File: config.mk
export PLATFORM = asap7
export DESIGN_NAME = pipe_hazard_ctrl
export DESIGN_NICKNAME = d
export VERILOG_FILES = /design/src/rtl/pipe_hazard_ctrl_pkg.sv /design/src/rtl/hazard_decode.sv /design/src/rtl/pipe_hazard_ctrl.sv
export SDC_FILE = /design/constraint.sdc
export NUM_CORES = 1
export LEC_CHECK = 0
export ABC_AREA = 1
export BUFFER_PORTS_ARGS = -buffer_cell BUFx4_ASAP7_75t_R
export CORE_ASPECT_RATIO = 0.75
export CORE_MARGIN = 2.5
export CORE_UTILIZATION = 63
export CORNER = BC
export CTS_BUF_LIST = BUFx2_ASAP7_75t_R
export DETAILED_ROUTE_END_ITERATION = 10
export PLACE_DENSITY_LB_ADDON = 0.05
export SKIP_LAST_GASP = 1
export SLEW_MARGIN = 20
export SYNTH_ARGS = -nofsm -noshare
export SYNTH_HDL_FRONTEND = slang
export SYNTH_SLANG_ARGS = --single-unit
File: constraint.sdc
# times in ps, capacitances in fF
create_clock -name clock -period 405 [get_ports clock]
set_clock_uncertainty 15 [all_clocks]
set_input_delay 20.25 -clock clock [delete_from_list [all_inputs] [get_ports clock]]
set_output_delay 20.25 -clock clock [all_outputs]
set_load 2 [all_outputs]
File: src/rtl/pipe_hazard_ctrl_pkg.sv
// Shared decode constants, scoreboard entry type and helpers
// for the pipeline hazard controller.
package pipe_hazard_ctrl_pkg;

   localparam logic [5:0] OP_SPECIAL = 6'h00;
   localparam logic [5:0] OP_BEQ     = 6'h04;
   localparam logic [5:0] OP_ADDI    = 6'h08;
   localparam logic [5:0] OP_ANDI    = 6'h0C;
   localparam logic [5:0] OP_ORI     = 6'h0D;
   localparam logic [5:0] OP_LW      = 6'h23;
   localparam logic [5:0] OP_SW      = 6'h2B;

   localparam logic [5:0] FN_SLL = 6'h00;
   localparam logic [5:0] FN_SRL = 6'h02;
   localparam logic [5:0] FN_SRA = 6'h03;

   localparam logic [1:0] FWD_RF    = 2'b00;
   localparam logic [1:0] FWD_EXMEM = 2'b01;
   localparam logic [1:0] FWD_MEMWB = 2'b10;

   typedef struct packed {
      logic       valid;
      logic       wr;
      logic [4:0] dest;
      logic       is_load;
      logic [4:0] rs;
      logic [4:0] rt;
   } sb_entry_t;

   typedef enum logic {
      ST_RUN,
      ST_LU_STALL
   } hz_state_e;

   // Entry writes a non-zero register equal to r.
   function automatic logic src_hit(
      sb_entry_t  e,
      logic [4:0] r
   );
      return e.valid && e.wr &&
             (e.dest == r) && (r != 5'd0);
   endfunction

   // A load in MEM has no result yet, so it
   // cannot feed EX from the EX/MEM register.
   function automatic logic [1:0] fwd_sel(
      sb_entry_t  mem,
      sb_entry_t  wb,
      logic [4:0] src
   );
      if (src_hit(mem, src) && !mem.is_load)
         return FWD_EXMEM;
      else if (src_hit(wb, src))
         return FWD_MEMWB;
      else
         return FWD_RF;
   endfunction

endpackage

File: src/rtl/hazard_decode.sv
// Combinational decode of an instruction into its hazard view.
// in: inst; out: dest, wr, is_load, uses_rs, uses_rt.
module hazard_decode
   import pipe_hazard_ctrl_pkg::*;
(
   input  logic [31:0] inst,
   output logic [4:0]  dest,
   output logic        wr,
   output logic        is_load,
   output logic        uses_rs,
   output logic        uses_rt
);

   logic [5:0] op;
   logic [5:0] fn;
   logic       unused_shamt;

   assign op           = inst[31:26];
   assign fn           = inst[5:0];
   assign unused_shamt = ^inst[10:6];

   always_comb begin
      dest    = 5'd0;
      is_load = 1'b0;
      uses_rs = 1'b1;
      uses_rt = 1'b0;
      unique case (op)
         OP_SPECIAL: begin
            dest    = inst[15:11];
            uses_rt = 1'b1;
            // Shifts take their operand from rt only.
            uses_rs = !(fn == FN_SLL ||
                        fn == FN_SRL ||
                        fn == FN_SRA);
         end
         OP_ADDI, OP_ANDI, OP_ORI: begin
            dest = inst[20:16];
         end
         OP_LW: begin
            dest    = inst[20:16];
            is_load = 1'b1;
         end
         OP_SW, OP_BEQ: begin
            uses_rt = 1'b1;
         end
         default: ;
      endcase
      wr = (dest != 5'd0);
   end

endmodule

File: src/rtl/pipe_hazard_ctrl.sv
// Hazard controller: EX/MEM/WB dest scoreboard driving load-use
// stalls, branch flushes, EX forwarding selects and perf counters.
// in: clock, reset, id_inst, id_valid, branch_taken, ext_stall
// out: stall_pc/ifid, bubble_idex, flush_ifid/exmem,
//      fwd_a/b_sel, stall_count, flush_count
module pipe_hazard_ctrl
   import pipe_hazard_ctrl_pkg::*;
#(
   parameter int CNT_W      = 32,
   parameter bit ENABLE_FWD = 1'b1
) (
   input  logic             clock,
   input  logic             reset,
   input  logic [31:0]      id_inst,
   input  logic             id_valid,
   input  logic             branch_taken,
   input  logic             ext_stall,
   output logic             stall_pc,
   output logic             stall_ifid,
   output logic             bubble_idex,
   output logic             flush_ifid,
   output logic             flush_exmem,
   output logic [1:0]       fwd_a_sel,
   output logic [1:0]       fwd_b_sel,
   output logic [CNT_W-1:0] stall_count,
   output logic [CNT_W-1:0] flush_count
);

   logic [4:0] id_dest;
   logic [4:0] id_rs;
   logic [4:0] id_rt;
   logic       id_wr;
   logic       id_ld;
   logic       id_urs;
   logic       id_urt;

   assign id_rs = id_inst[25:21];
   assign id_rt = id_inst[20:16];

   hazard_decode u_dec (
      .inst    (id_inst),
      .dest    (id_dest),
      .wr      (id_wr),
      .is_load (id_ld),
      .uses_rs (id_urs),
      .uses_rt (id_urt)
   );

   sb_entry_t  ex_q, ex_d;
   sb_entry_t  mem_q, mem_d;
   sb_entry_t  wb_q, wb_d;
   hz_state_e  state_q, state_d;
   logic [CNT_W-1:0] stall_cnt_q, stall_cnt_d;
   logic [CNT_W-1:0] flush_cnt_q, flush_cnt_d;

   logic ex_src;
   logic mem_src;
   logic lu_hit;
   logic raw_hit;
   logic flush;
   logic stall;

   always_comb begin
      ex_src  = (id_urs && src_hit(ex_q, id_rs)) ||
                (id_urt && src_hit(ex_q, id_rt));
      mem_src = (id_urs && src_hit(mem_q, id_rs)) ||
                (id_urt && src_hit(mem_q, id_rt));
      lu_hit  = id_valid && ex_q.is_load && ex_src &&
                (state_q == ST_RUN);
      raw_hit = !ENABLE_FWD && id_valid &&
                (ex_src || mem_src);
      flush   = branch_taken && !ext_stall;
      stall   = (lu_hit || raw_hit) && !flush;

      stall_pc    = stall;
      stall_ifid  = stall;
      bubble_idex = stall || flush;
      flush_ifid  = flush;
      flush_exmem = flush;

      fwd_a_sel = FWD_RF;
      fwd_b_sel = FWD_RF;
      if (ENABLE_FWD && ex_q.valid) begin
         fwd_a_sel = fwd_sel(mem_q, wb_q, ex_q.rs);
         fwd_b_sel = fwd_sel(mem_q, wb_q, ex_q.rt);
      end

      ex_d        = ex_q;
      mem_d       = mem_q;
      wb_d        = wb_q;
      state_d     = state_q;
      stall_cnt_d = stall_cnt_q;
      flush_cnt_d = flush_cnt_q;

      if (!ext_stall) begin
         wb_d  = mem_q;
         mem_d = flush ? '0 : ex_q;
         if (flush || stall || !id_valid)
            ex_d = '0;
         else
            ex_d = '{valid:   1'b1,
                     wr:      id_wr,
                     dest:    id_dest,
                     is_load: id_ld,
                     rs:      id_rs,
                     rt:      id_rt};

         unique case (state_q)
            ST_RUN:
               if (lu_hit && stall)
                  state_d = ST_LU_STALL;
            ST_LU_STALL:
               state_d = ST_RUN;
            default:
               state_d = ST_RUN;
         endcase

         stall_cnt_d = stall_cnt_q +
                       {{(CNT_W-1){1'b0}}, stall};
         flush_cnt_d = flush_cnt_q +
                       {{(CNT_W-1){1'b0}}, flush};
      end
   end

   always_ff @(posedge clock) begin
      if (reset) begin
         ex_q        <= '0;
         mem_q       <= '0;
         wb_q        <= '0;
         state_q     <= ST_RUN;
         stall_cnt_q <= '0;
         flush_cnt_q <= '0;
      end else begin
         ex_q        <= ex_d;
         mem_q       <= mem_d;
         wb_q        <= wb_d;
         state_q     <= state_d;
         stall_cnt_q <= stall_cnt_d;
         flush_cnt_q <= flush_cnt_d;
      end
   end

   assign stall_count = stall_cnt_q;
   assign flush_count = flush_cnt_q;

endmodule

== After elaboration in Yosys (flattened, before gate mapping) ==
Index checks and enable logic that the tools add are counted.
Cells by class
  add/sub/neg operators: 2
  multipliers: 0
  divide/modulo/power cells: 0
  order comparisons: 0
  equality and inequality tests: 14
  shifts and indexed selects: 0
  mux-type cells: 14
  bitwise logic cells: 1
  reduce and logical (&&, ||, !) cells: 44
Operators by type and width (number)
  32-bit by 1-bit adder with 32-bit output: 2
  18-bit two-way mux: 2
  5-bit equality test: 6
  1-bit logical AND: 25
  5-bit nonzero test: 5
  6-bit by 4-bit equality test with 1-bit output (second input constant): 3
  6-bit by 2-bit equality test with 1-bit output (second input constant): 2
  6-bit equality test (second input constant): 2
  6-bit logical NOT: 2
  2-bit two-way mux: 6
  5-bit one-hot mux with 2 select lines: 1
  6-bit by 3-bit equality test with 1-bit output (second input constant): 1
  1-bit logical NOT: 5
  1-bit logical OR: 5
  1-bit two-way mux: 4
  4-bit OR reduction: 1
  3-bit OR reduction: 1
  1-bit one-hot mux with 2 select lines: 1
  1-bit NOT: 1
Word-level totals
  flip-flop bits (word level): 98
  latch bits: 0
  memory bits (writable): 0
  memory bits (read-only): 0
  input bits: 37
  output and inout port bits: 73
  word-level logic and storage cells: 91
  memories: 0

== Longest topological paths before layout ==
Gate-level depths: netlist of run 1.
  word-level depth: 13
  mapped depth: 14
  depth with buffers taken out: 14

== Modules after synthesis ==
Synthesis of run 1 repeated with hierarchy kept, for this count alone.
Unflattened totals
  cell total of the unflattened synthesis: 745
  area, all modules: 90.177 um2
Modules (own cells, without submodules)
  pipe_hazard_ctrl: instances 1, cells an instance 704, area an instance 85.103 um2, sequential area each 28.577 um2
  hazard_decode: instances 1, cells an instance 41, area an instance 5.074 um2, sequential area each 0.000 um2

== Worst setup path after synthesis of run 1 ==
Ideal clock, no wire load.
  path kind: register -> register
  from: register ex_q[14] (netlist name)
  to: register stall_cnt_q[18] (netlist: stall_count[18])
  setup time: 14.8 ps
  arrival time: 242.0 ps
  required time: 375.2 ps
  slack: 133.3 ps
  cell stages (with the launch flop): 11
  buffers on the path: 0
  clock period less this slack: 271.7 ps
  cell sequence: DFFHQNx1 > XOR2x2 > NAND3x1 > NOR2x1 > NAND2x1 > AOI21x1 > NAND3x2 > NOR3x2 > NAND2x1 > OAI21x1 > AOI21x1
Between the ends
  longest elaborated chain between the ends: 9
  elaborated cells on any way between the ends: 13
  those cells by class: 1 x add/sub; 2 x eq/ne; 10 x reduce/logical
Ends and longest elaborated chain
  start, declared: RTL line pipe_hazard_ctrl.sv:49  | sb_entry_t ex_q, ex_d;
  start signal, assigned: RTL line pipe_hazard_ctrl.sv:127  | ex_q <= '0;
  start signal, assigned: RTL line pipe_hazard_ctrl.sv:134  | ex_q <= ex_d;
  5-bit equality test: RTL line pipe_hazard_ctrl_pkg.sv:41  | (e.dest == r) && (r != 5'd0);
  1-bit logical AND: RTL line pipe_hazard_ctrl_pkg.sv:40  | return e.valid && e.wr &&
  1-bit logical AND: RTL line pipe_hazard_ctrl_pkg.sv:41
  1-bit logical AND (on tied branches): RTL line pipe_hazard_ctrl.sv:64, pipe_hazard_ctrl.sv:65
  1-bit logical OR (*): RTL line pipe_hazard_ctrl.sv:64  | ex_src = (id_urs && src_hit(ex_q, id_rs)) ||
  1-bit logical AND (*) (2 in series): RTL line pipe_hazard_ctrl.sv:68  | lu_hit = id_valid && ex_q.is_load && ex_src &&
  1-bit logical AND (*): RTL line pipe_hazard_ctrl.sv:73  | stall = (lu_hit || raw_hit) && !flush;
  net stall_ifid: RTL line pipe_hazard_ctrl.sv:19  | output logic stall_ifid,
  32-bit by 1-bit adder with 32-bit output (*): RTL line pipe_hazard_ctrl.sv:118  | stall_cnt_d = stall_cnt_q +
  end signal, assigned: RTL line pipe_hazard_ctrl.sv:138  | stall_cnt_q <= stall_cnt_d;
  end, declared: RTL line pipe_hazard_ctrl.sv:53  | logic [CNT_W-1:0] stall_cnt_q, stall_cnt_d;
Mark *: on every way through the listed nets, which the timed path passes. The rest lies on a longest branch.
A chain may end at the register's enable or synchronous reset.

== Worst setup path after layout of run 1 ==
  from: register ex_q[17] (netlist name)
  to: register stall_cnt_q[22] (netlist: stall_count[22])
Between the ends
  longest elaborated chain between the ends: 9
  elaborated cells on any way between the ends: 12
  those cells by class: 1 x add/sub; 11 x reduce/logical
Ends and longest elaborated chain (RTL line)
  1-bit logical AND (*): pipe_hazard_ctrl_pkg.sv:40
  1-bit logical AND: pipe_hazard_ctrl_pkg.sv:40
  1-bit logical AND: pipe_hazard_ctrl_pkg.sv:41
  1-bit logical AND (on tied branches): pipe_hazard_ctrl.sv:64, pipe_hazard_ctrl.sv:65
  1-bit logical OR (*): pipe_hazard_ctrl.sv:64
  1-bit logical AND (*) (2 in series): pipe_hazard_ctrl.sv:68
  1-bit logical AND (*): pipe_hazard_ctrl.sv:73
  32-bit by 1-bit adder with 32-bit output (*): pipe_hazard_ctrl.sv:118
Mark *: on every way between the ends. The rest lies on a longest branch, timed or not.

==> results of run 1 <==
-- path summary, 6_finish.rpt --
kind            start         endpoint  slack [ps]
min          id_valid         ex_q[16]           5
max          ex_q[17]  stall_count[22]          98
min reg2reg  wb_q[17]         wb_q[17]          22
max reg2reg  ex_q[17]  stall_count[22]          98
-- sequential cells by signal (all words and copies together) (netlist names) --
signal,flops
flush_count,32
ex_q,18
stall_count,32
state_q,1
mem_q,8
wb_q,7
-- through the flow --
stage | hold slack (ps) | instance area (µm²) | utilization, % | power (µW)
detailed placement | 21.3 | 97.3 | 74.4 | 460
CTS | 0.109 | 101 | 77.0 | 620
finish | 5.50 | 101 | 77.1 | 620
global placement | 20.6 | 97.3 | 74.4 | 459
floorplan | 19.8 | 85.9 | - | 441
global route | 1.83 | 101 | 77.1 | 634
-- layout make-up --
cell class	count	area, µm²	share of cell area, %
flip-flops and latches	98	28.6	28.3
inverters	133	5.92	5.87
clock inverters	5	0.394	0.391
multi-input cells	456	49.9	49.5
well taps	72	2.10	2.08
repair buffers	138	13.2	13.1
clock buffers	10	0.729	0.723
-- kinds of logic (layout without fill, tap and decap cells) --
| family | Yosys count | in the layout | share of synthesized area (%) |
|---|---|---|---|
| AO/OA/AOI/OAI | 151 | 151 | 20.2 |
| buffers and inverters | 153 | 286 | 8.65 |
| AND/OR/NAND/NOR | 281 | 281 | 33.4 |
| flip-flops | 98 | 98 | 33.3 |
| XOR/XNOR | 24 | 24 | 4.48 |
-- cells in the mapped netlist, types with 16 or more instances --
| master | n | area share, % |
|---|---|---|
| AND3x1 | 52 | 5.3 |
| AO21x1 | 27 | 2.7 |
| DFFHQNx1 | 98 | 33 |
| NAND3x1 | 25 | 4.7 |
| AOI21x1 | 42 | 5.7 |
| AND2x2 | 36 | 3.7 |
| NAND2x1 | 38 | 3.9 |
| OA21x2 | 16 | 1.9 |
| AO22x1 | 24 | 3.7 |
| BUFx2 | 19 | 1.6 |
| OAI21x1 | 23 | 3.1 |
| INVx1 | 130 | 6.6 |
| NOR2x1 | 84 | 8.6 |
-- where the power goes --
group | total (µW) | internal (µW) | switching, µW
combinational | 78.7 | 39.9 | 38.8
clock | 167 | 40.7 | 126
sequential | 374 | 369 | 5.84
-- worst max-delay path: stages, from the launching register on --
cell	delay [ps]
DFFHQNx1	58
NOR2x1	18
OA21x2	17
NAND2x1	9
NOR2x1	11
NAND2x1	11
AOI21x1	29
NAND3x2	44
NOR3x2	31
NAND2x1	21
OAI21x1	11
AOI21x1	12
-- routing by layer --
| metal | up-vias | global-route usage (%) | share of wire [%] |
|---|---|---|---|
| M3 | 380 | 16.6 | 48 |
| M1 | 2574 | - | - |
| M7 | - | 0 | 0 |
| M5 | 0 | 2.58 | 4.6 |
| M2 | 3409 | 16.6 | 35 |
| M4 | 72 | 4.49 | 13 |
| M6 | 0 | 0 | 0 |
-- timing repair --
item,4_1_cts,5_1_grt
endpoints found under the hold margin,50,3
hold buffers,30,3
gates resized for setup,0,0
==> metrics list, run 1 <==
* Clock net sink count: 98
- Leaving out fill and tap cells, the most frequent cells in the layout are 129 x INVx1, 104 x BUFx4, 98 x DFFHQNx1.
* Setup TNS: 0 ps
* Critical path fanouts, max: 9
- Port buffering added 104 buffers.
* Via count of the routed design: 6,435
* Number of pins with negative max-slew slack in the final report: 0
* I/O pins: 110
- Relative to the synthesized area, the layout overhead comes to 17.3%.
- Average vias per placed instance: 7.06
- TritonCTS built the clock tree.
* Cell Area, Synth: 85.9 µm²
- The clock period could shrink to 307 ps.
- The count of nets left with antenna violations once routing finished came out at 0.
- Of all flip-flops after synthesis, the portion carrying an async set or reset was 0%.
- Average wire length per cell after detail routing: 2.09 µm
- In this run, synthesis produced a sequential element count of 98.
* DR DRC count: 0
- Die area: 279 µm²
- In this run the deepest clock path goes through 2 buffers.
- Area of the core region: 131 µm²
- Die width: 18.5 µm
* DIE HEIGHT: 15.1 µm
- Peak VDD IR: 2.18 mV
* DRT M2 WL: 670 µm
- The clock reaches the later pin of the worst-skew pair after 52 ps.
- Across all setup checks in the final design, the least slack found is 98.1 ps.
- The first global-routing pass estimated 3030 µm of wire.
- Number of standard cells in the final layout excluding fillers: 912
* Share of cells above drive strength 1: 30.7%
- The H-tree was split into 3 levels.
- Sequential cells were found to cover 33.3% of the synthesized design area.
- Once detailed placement completed, the half-perimeter wirelength came to 1510 µm.
* Slew at the pin closest to its max-slew limit: 98.8 ps
- Drt initial violations: 135
- Reg clk slew, reported paths: 37 ps
- The number of setup buffers added after CTS is 0.
- Number of instances in the synthesized netlist: 707
- Before antenna repair, the detailed router went through 5 iterations.
- Setup violations remaining at the end of the flow were counted as 0.
- Rel. slew slack: 69.1%
- The average instance in the mapped netlist occupies 0.122 µm².
- Max Clock Freq: 3260 MHz
- Clock tree synthesis inserted a total of 9 buffers.
- Wire segments on M4 add up to 238 µm in the final route.
* Root buf cell: BUFx2
* Weighted congestion at the end of routability-driven global placement: 0.555
- Netlist cell types: 37
- Number of fillers in the final layout: 680
* Effective utilization at floorplan: 65.8%
* Net count after synthesis: 744
* Main flop type after synthesis: DFFHQNx1
- For this run, the number of Yosys warnings is 1.
* Final count of hold timing violations: 0
* Number of maximum-capacitance violations: 0
- Overall Global Routing Usage: 8.28%
- Critical path start-end classification: reg2reg
- At the end of the flow, the number of nets in the layout was 873.
* Power Density: 6150 nW/µm²
* Gr ovfl total: 0
- Once placement completed, the tool counted placed cells totaling 864.
- Wire segments on M3 add up to 908 µm in the final route.
* Number of rows in the core area: 36
* Arrival time at the worst endpoint: 333 ps
- Type of origin of the critical path: flop
- Along the worst hold path, the cell count comes to 4.
- The worst hold path belongs to the class in2reg.
* Leading cell type in the layout, fill and taps excluded: INVx1
* Antenna cell count: 0
- Required time of the worst setup path: 431 ps
* Pin count of the biggest net entering global routing: 40
- Setup repair after global routing left no endpoint under its margin.
- Static Leak: 0.0612 µW
- Reg2reg path depth: 11
* Nature of the critical path endpoint: flop
- The via count of the first global-routing pass came to 6,162.
- Period Utilization, post-route: 75.8%
- Worst slack at placement: 88.1 ps
- Summed over all layers, the routed wires come to 1900 µm.
- Status: complete, no violations
(Power assumes the default switching activity.)
==> inputs of run 2 (changes only) <==
Settings changed: CORE_UTILIZATION 63 to 59.
Clock period 405 ps to 290 ps, I/O delays scaled along.
==> run 2 against run 1 <==
Compared with the run above: global-route usage shrank 0.19 points; sequential power up 40%; die area increased by 4.7%; via count rose by 2.2%; total power rose by 40%; worst hold slack worse by 0.20 ps; critical path depth decreased by 1; count of clock-buffer cells in the layout down 1; routed wire length is 4.8% higher; final area up 1.7%; combinational power grew 47%; setup slack worse by 87 ps; critical endpoint unchanged; largest cell class unchanged.
==> metrics list, run 2 (synthesis gave the netlist of run 1 again) <==
* Launch instance of the worst min-delay path: id_inst[16] (was id_valid)
- Peak VDD IR: 3.40 mV (was 2.18 mV)
- Antenna cell count: 0 (unchanged)
- The combined global-route utilization of all metal layers is 8.09% (was 8.28%).
* Slew at the pin closest to its max-slew limit: 117 ps (was 98.8 ps)
- Gr ovfl total: 0 (unchanged)
* Layout overhead on the synthesized area: 19.3% (was 17.3%)
* Leading cell type in the layout, fill and taps excluded: INVx1 (unchanged)
- The count of filler cells inserted in the layout is 746 (was 680).
* Number of rows in the core area: 37 (was 36)
- The TritonCTS sink count came to 98 (unchanged).
- The clock buffer count from CTS was 9 (unchanged).
* Via count of the routed design: 6,576 (was 6,435)
- Final count of hold timing violations: 0 (unchanged)
- The overall die width came to 18.9 µm (was 18.5 µm).
- The pin count of the biggest net entering global routing is 40 (unchanged).
* Number of standard cells in the final layout excluding fillers: 935 (was 912)
- Die area: 293 µm² (was 279 µm²)
- Tightest hold margin: 5.30 ps (was 5.50 ps)
* Status: complete, no violations (unchanged)
* Count of nets after finishing: 894 (was 873)
- The shortest period the worst path allows came to 279 ps (was 307 ps).
- The nature of the critical path startpoint is a flop (unchanged).
* Rel. slew slack: 63.6% (was 69.1%)
- Number of maximum-capacitance violations: 0 (unchanged)
* I/O pins: 110 (unchanged)
- Root buf cell: BUFx2 (unchanged)
- Via count of the first global-routing pass: 6,239 (was 6,162)
- Slowest cell on the critical path: DFFHQNx1 (unchanged)
- The portion of the clock cycle consumed by the worst path in the final layout came to 96.3% (was 75.8%).
- The start of the worst register-to-register path was ex_q[14] (was ex_q[17]).
- Share of cells above drive strength 1: 32.4% (was 30.7%)
- The starting utilization of the core area is 62.0% (was 65.8%).
* DR DRC count: 0 (unchanged)
- Average wire length per cell after detail routing: 2.13 µm (was 2.09 µm)
- Reg2reg path depth: 10 (was 11)
- Nature of the critical path endpoint: flop (unchanged)
- The routed via count divided by cell count is 7.03 (was 7.06).
- DP HPWL: 1550 µm (was 1510 µm)
* Number of instances in the placed design: 872 (was 864)
- Critical path fanouts, max: 8 (was 9)
- Arrival time at the worst endpoint: 305 ps (was 333 ps)
- The total core area was 139 µm² (was 131 µm²).
- The number of port buffers came to 104 (unchanged).
- Unrepaired setup endpoints after global routing: no (unchanged)
- The post-cts resize count is 0 (unchanged).
- Worst flop-to-flop path endpoint: stall_count[22] (unchanged)
- Final setup violation count: 0 (unchanged)
- Power Density: 8480 nW/µm² (was 6150 nW/µm²)
- The post-detailed-route count of antenna-violating nets came to 0 (unchanged).
- The number of levels the H-tree was split into is 3 (unchanged).
- The global placement routability congestion came to 0.571 (was 0.555).
- The height of the die came to 15.5 µm (was 15.1 µm).
* Drt initial violations: 174 (was 135)
- Initial DRT Pass Iterations: 4 (was 5)
- The data required time at the worst endpoint came to 316 ps (was 431 ps).
* Final Routed Wirelength: 2000 µm (was 1900 µm)
- The buffer depth of the longest clock path is 2 (unchanged).
- Commonest cells after routing, fill and taps aside: 129 x INVx1, 104 x BUFx4, 98 x DFFHQNx1 (unchanged).
- The clock tree from TritonCTS was done (unchanged).
* Clock latency reported for the late side of the worst-skew pair: 52 ps (about the same)
- The maximum single-stage delay on the critical path is 54 ps (was 58 ps).
* Critical path origin: ex_q[14] (was ex_q[17])
* Setup TNS: 0 ps (unchanged)
- Critical-path cell list: XOR2x2 -> NAND3x1 -> NOR2x1 -> NAND2x1 -> AOI21x1 -> NAND3x2 -> NOR3x2 -> NAND2x1 -> OAI21x1 -> AOI21x1 (was NOR2x1 -> OA21x2 -> NAND2x1 -> NOR2x1 -> NAND2x1 -> AOI21x1 -> NAND3x2 -> NOR3x2 -> NAND2x1 -> OAI21x1 -> AOI21x1)
- The destination of the critical timing path is stall_count[22] (unchanged).
- The number of pins with negative max-slew slack in the final report was 0 (unchanged).
- The final cell utilization of the core was 73.9% (was 77.1%).
- The first-pass GRT wire length came to 3130 µm (was 3030 µm).
- The path type of the worst setup path is reg2reg (unchanged).
- Reg clk slew, reported paths: 33 ps (was 37 ps)
- The worst min-delay path class was in2reg (unchanged).
- Max Clock Freq: 3580 MHz (was 3260 MHz)
- Worst R2R Setup Slack: 11 ps (was 98 ps)
- The leakage dissipation came to 0.0629 µW (was 0.0612 µW).
-- run 2: cell types whose count changed in the layout (fill, tap and decap cells not counted), sizes merged --
cell / before / now
BUF: 148 / 168
INV: 138 / 139
-- run 2: stage by stage --
| stage | worst slack [ps] | area (µm²) | power (µW) |
|---|---|---|---|
| after detailed placement | 11.0 | 97.8 | 644 |
| after global routing | 1.87 | 102 | 891 |
| after floorplan | 18.3 | 85.9 | 615 |
| final | 10.8 | 102 | 869 |
| after CTS | 7.57 | 102 | 867 |
| after global placement | 14.7 | 97.8 | 643 |
-- run 2: timing repair --
| action | 4_1_cts | 5_1_grt |
|---|---|---|
| endpoints found under the hold margin | 49 | 0 |
| setup buffers | 0 | 3 |
| setup endpoints to repair | 0 | 3 |
| hold buffers | 45 | 0 |
-- run 2: worst min-delay path by stage --
stage	to	cells past startpoint
after global placement	wb_q[17]	1
after CTS	ex_q[0]	5
final	ex_q[0]	5
after detailed placement	wb_q[17]	1
after floorplan	ex_q[1]	2
after global routing	ex_q[12]	5
-- run 2: metal layers --
metal  vias to the layer above  GRT usage (%)  routed length [µm]
M1                        2616              -                   -
M2                        3480           16.5                 692
M3                         397           15.6                 949
M4                          83           4.80                 260
M5                           0           2.62                  93
M6                           0              0                   0
M7                           -              0                   0
-- run 2: area by class of cell --
type	count	area [µm²]	share of cell area, %
multi-input cells	456	49.9	48.7
inverters	133	5.92	5.78
clock inverters	6	0.423	0.413
clock buffers	9	0.656	0.640
flip-flops and latches	98	28.6	27.9
well taps	74	2.16	2.11
repair buffers	159	14.8	14.5
-- run 2: power by group --
| part | switching [µW] | internal, µW |
|---|---|---|
| Clock | 178 | 53.0 |
| Combinational | 56.5 | 59.6 |
| Sequential | 7.75 | 515 |
| Total | 242 | 627 |
-- run 2: worst max-delay path, delay by kind of cell (launching register included) --
family,cells,cell delay (ps)
AO/OA/AOI/OAI,3,44
XOR/XNOR,1,28
flip-flops,1,54
AND/OR/NAND/NOR,6,121
==> inputs of run 3 (changes only) <==
Settings changed: CORE_UTILIZATION 59 to 53.
Clock period 290 ps to 250 ps, I/O delays scaled along.
==> run 3 against run 2 <==
Compared with the run above: the flow now finishes with violations (negative setup slack); sequential cell count did not move; final area increased by 5.9%; critical path depth increased by 4; sequential power increased by 16%; largest power group unchanged.
==> metrics list, run 3 (synthesis gave the netlist of run 1 again) <==
- Critical-path cell list: NOR2x1 -> NOR2x1 -> NAND3x1 -> NOR2x1 -> NAND2x1 -> AOI21x1 -> BUFx3 -> NAND3x2 -> BUFx6f -> BUFx6f -> NOR2x2 -> NAND3x1 -> OAI21x1 -> AOI21x1 (was XOR2x2 -> NAND3x1 -> NOR2x1 -> NAND2x1 -> AOI21x1 -> NAND3x2 -> NOR3x2 -> NAND2x1 -> OAI21x1 -> AOI21x1)
- Weighted congestion at the end of routability-driven global placement: 0.545 (was 0.571)
* Clock net sink count: 98 (unchanged)
- The final total power was 1020 µW (was 869 µW).
* Post-route cell area: 109 µm² (was 102 µm²)
* DP HPWL: 1600 µm (was 1550 µm)
- The data required time at the worst endpoint came to 277 ps (was 316 ps).
* Worst setup margin: -13.9 ps (was 10.8 ps)
* CTS tree: done (unchanged)
- Drt initial violations: 160 (was 174)
- The ratio of total power to cell area is 9350 nW/µm² (was 8480 nW/µm²).
* Number of instances in the placed design: 914 (was 872)
- Root buf cell: BUFx2 (unchanged)
- Worst path top cell family by delay: simple AND/OR/NAND/NOR gates (unchanged)
* Number of maximum-capacitance violations: 0 (unchanged)
* Reg clk slew, reported paths: 34 ps (was 33 ps)
- Effective utilization at floorplan: 54.4% (was 62.0%)
- Nature of the critical path endpoint: flop (unchanged)
- The highest-delay cell along the critical path is DFFHQNx2 (was DFFHQNx1).
- Depth of the CTS H-tree: 3 (unchanged)
- The instance area at placement was 102 µm² (was 97.8 µm²).
- The post-detailed-routing wire length is 2040 µm (was 2000 µm).
* Count of nets after finishing: 945 (was 894)
- The cell that appears most often on the critical path is NOR2x1.
- The maximum single-stage delay on the critical path came to 55 ps (was 54 ps).
* Final setup violation count: 25 (was 0)
- Commonest cells after routing, fill and taps aside: 126 x INVx1, 98 x BUFx4, 96 x DFFHQNx1 (was 129 x INVx1, 104 x BUFx4, 98 x DFFHQNx1)
- DIE HEIGHT: 16.0 µm (was 15.5 µm)
- Number of nets with antenna violations after routing: 0 (unchanged)
- Antenna cell count: 0 (unchanged)
* Slew at the pin closest to its max-slew limit: 117 ps (about the same)
- Via count of the first global-routing pass: 6,456 (was 6,239)
* Via count of the routed design: 6,807 (was 6,576)
- Port-buffer cells: 104 (unchanged)
* Number of pins with negative max-slew slack in the final report: 0 (unchanged)
- Average vias per placed instance: 6.86 (was 7.03)
- DR DRC count: 0 (unchanged)
- Static Leak: 0.0708 µW (was 0.0629 µW)
* Peak VDD IR: 3.18 mV (was 3.40 mV)
- The share of cells above drive strength 1 is 38.2% (was 32.4%).
- Overall Global Routing Usage: 7.65% (was 8.09%)
- The nature of the critical path startpoint is a flop (unchanged).
* Max Clock Freq: 3790 MHz (was 3580 MHz)
- Unrepaired setup endpoints after global routing: yes (was no)
- Arrival time at the worst endpoint: 291 ps (was 305 ps)
- The total core area is 158 µm² (was 139 µm²).
- The maximum net fanout on the critical path was 5 (was 8).
- The shortest period the worst path allows is 264 ps (was 279 ps).
* Final count of hold timing violations: 0 (unchanged)
- The first-pass GRT wire length was 3170 µm (was 3130 µm).
- Initial DRT Pass Iterations: 3 (was 4)
- Leading cell type in the layout, fill and taps excluded: INVx1 (unchanged)
- The number of buffer and inverter instances along the worst setup path came to 3 (was 0).
- The checks that failed: negative setup slack.
- The total congestion overflow is 0 (unchanged).
- The count of filler cells inserted in the layout came to 848 (was 746).
- Status: finished, violations left (was complete, no violations).
- Clock latency reported for the late side of the worst-skew pair: 52 ps (about the same)
- Pin count of the biggest net entering global routing: 39 (was 40)
- The overall die width was 19.7 µm (was 18.9 µm).
- Setup TNS: -136 ps (was 0 ps)
- Post-Route Utilization: 68.7% (was 73.9%)
- Maximum clock insertion buffer count: 2 (unchanged)
* Average wire length per cell after detail routing: 2.06 µm (was 2.13 µm)
- Number of standard cells in the final layout excluding fillers: 992 (was 935)
- Layout overhead on the synthesized area: 26.3% (was 19.3%)
- The portion of the clock cycle consumed by the worst path in the final layout is 106% (was 96.3%).
- Die area: 316 µm² (was 293 µm²)
* Rel. slew slack: 63.6% (about the same)
- Number of clock buffers inserted by TritonCTS: 9 (unchanged)
- The number of I/O pins was 110 (unchanged).
- Number of rows in the core area: 40 (was 37)
- The path type of the worst setup path was reg2reg (unchanged).
* Type of the tightest min-delay check: in2reg (unchanged)
[run 3: cell types whose count changed in the layout (fill, tap and decap cells not counted), moves of 4 or more]
cell	change
NAND2x2	+8
BUFx6f	+7
INVx2	+4
NAND2x1	-8
BUFx4	-6
BUFx3	+44
[run 3: worst register-to-register path, stage delays in order (launching register included)]
cell and delay [ps]:
DFFHQNx2 55, NOR2x1 14, NOR2x1 11, NAND3x1 11
NOR2x1 12, NAND2x1 12, AOI21x1 12, BUFx3 18
NAND3x2 11, BUFx6f 19, BUFx6f 14, NOR2x2 11
NAND3x1 19, OAI21x1 12, AOI21x1 11
[run 3: worst paths after layout]
| kind | from | endpoint | slack [ps] | depth (start not counted) |
|---|---|---|---|---|
| max reg2reg | ex_q[13] | stall_count[15] | -14 | 14 |
| min | id_inst[17] | ex_q[1] | 3 | 5 |
| max | ex_q[13] | stall_count[15] | -14 | 14 |
| min reg2reg | flush_count[12] | flush_count[12] | 23 | 1 |
[run 3: routing by layer]
layer	track usage (%)	vias up	wire, µm	share of wire, %
M7	0	-	0	0
M2	16.4	3600	753	37
M1	-	2719	-	-
M6	0	0	0	0
M4	3.82	80	253	12
M3	14.8	408	950	47
M5	2.20	0	85	4.2
[run 3: layout make-up]
class,instances,area (µm²),area share [%]
clock inverter,6,0.423,0.390
sequential,98,28.6,26.4
timing repair buffer,209,19.6,18.0
inverter,133,5.96,5.49
multi-input combinational,457,51.0,47.0
tap,80,2.33,2.15
clock buffer,9,0.656,0.604
[run 3: where the power goes]
part | total (µW) | switching [µW] | internal, µW
Combinational | 143 | 68.0 | 74.7
Sequential | 605 | 8.35 | 597
Clock | 267 | 206 | 61.0
[run 3: timing repair]
action | in CTS | in global routing
endpoints found under the setup margin | 30 | 40
endpoints found under the hold margin | 53 | 4
cloned | 0 | 1
setup buffers | 13 | 3
pin swaps | 14 | 14
resized for setup | 14 | 11
hold buffers | 43 | 4
[run 3: per-stage QoR]
| stage | hold WS, ps | setup WS [ps] |
|---|---|---|
| 6_report | 3.19 | -13.9 |
| 5_1_grt | 0.203 | -21.4 |
| 4_1_cts | 0.0674 | -11.4 |
| 2_1_floorplan | 13.2 | -18.4 |
| 3_3_place_gp | 20.6 | -5.92 |
| 3_5_place_dp | 21.3 | -11.3 |
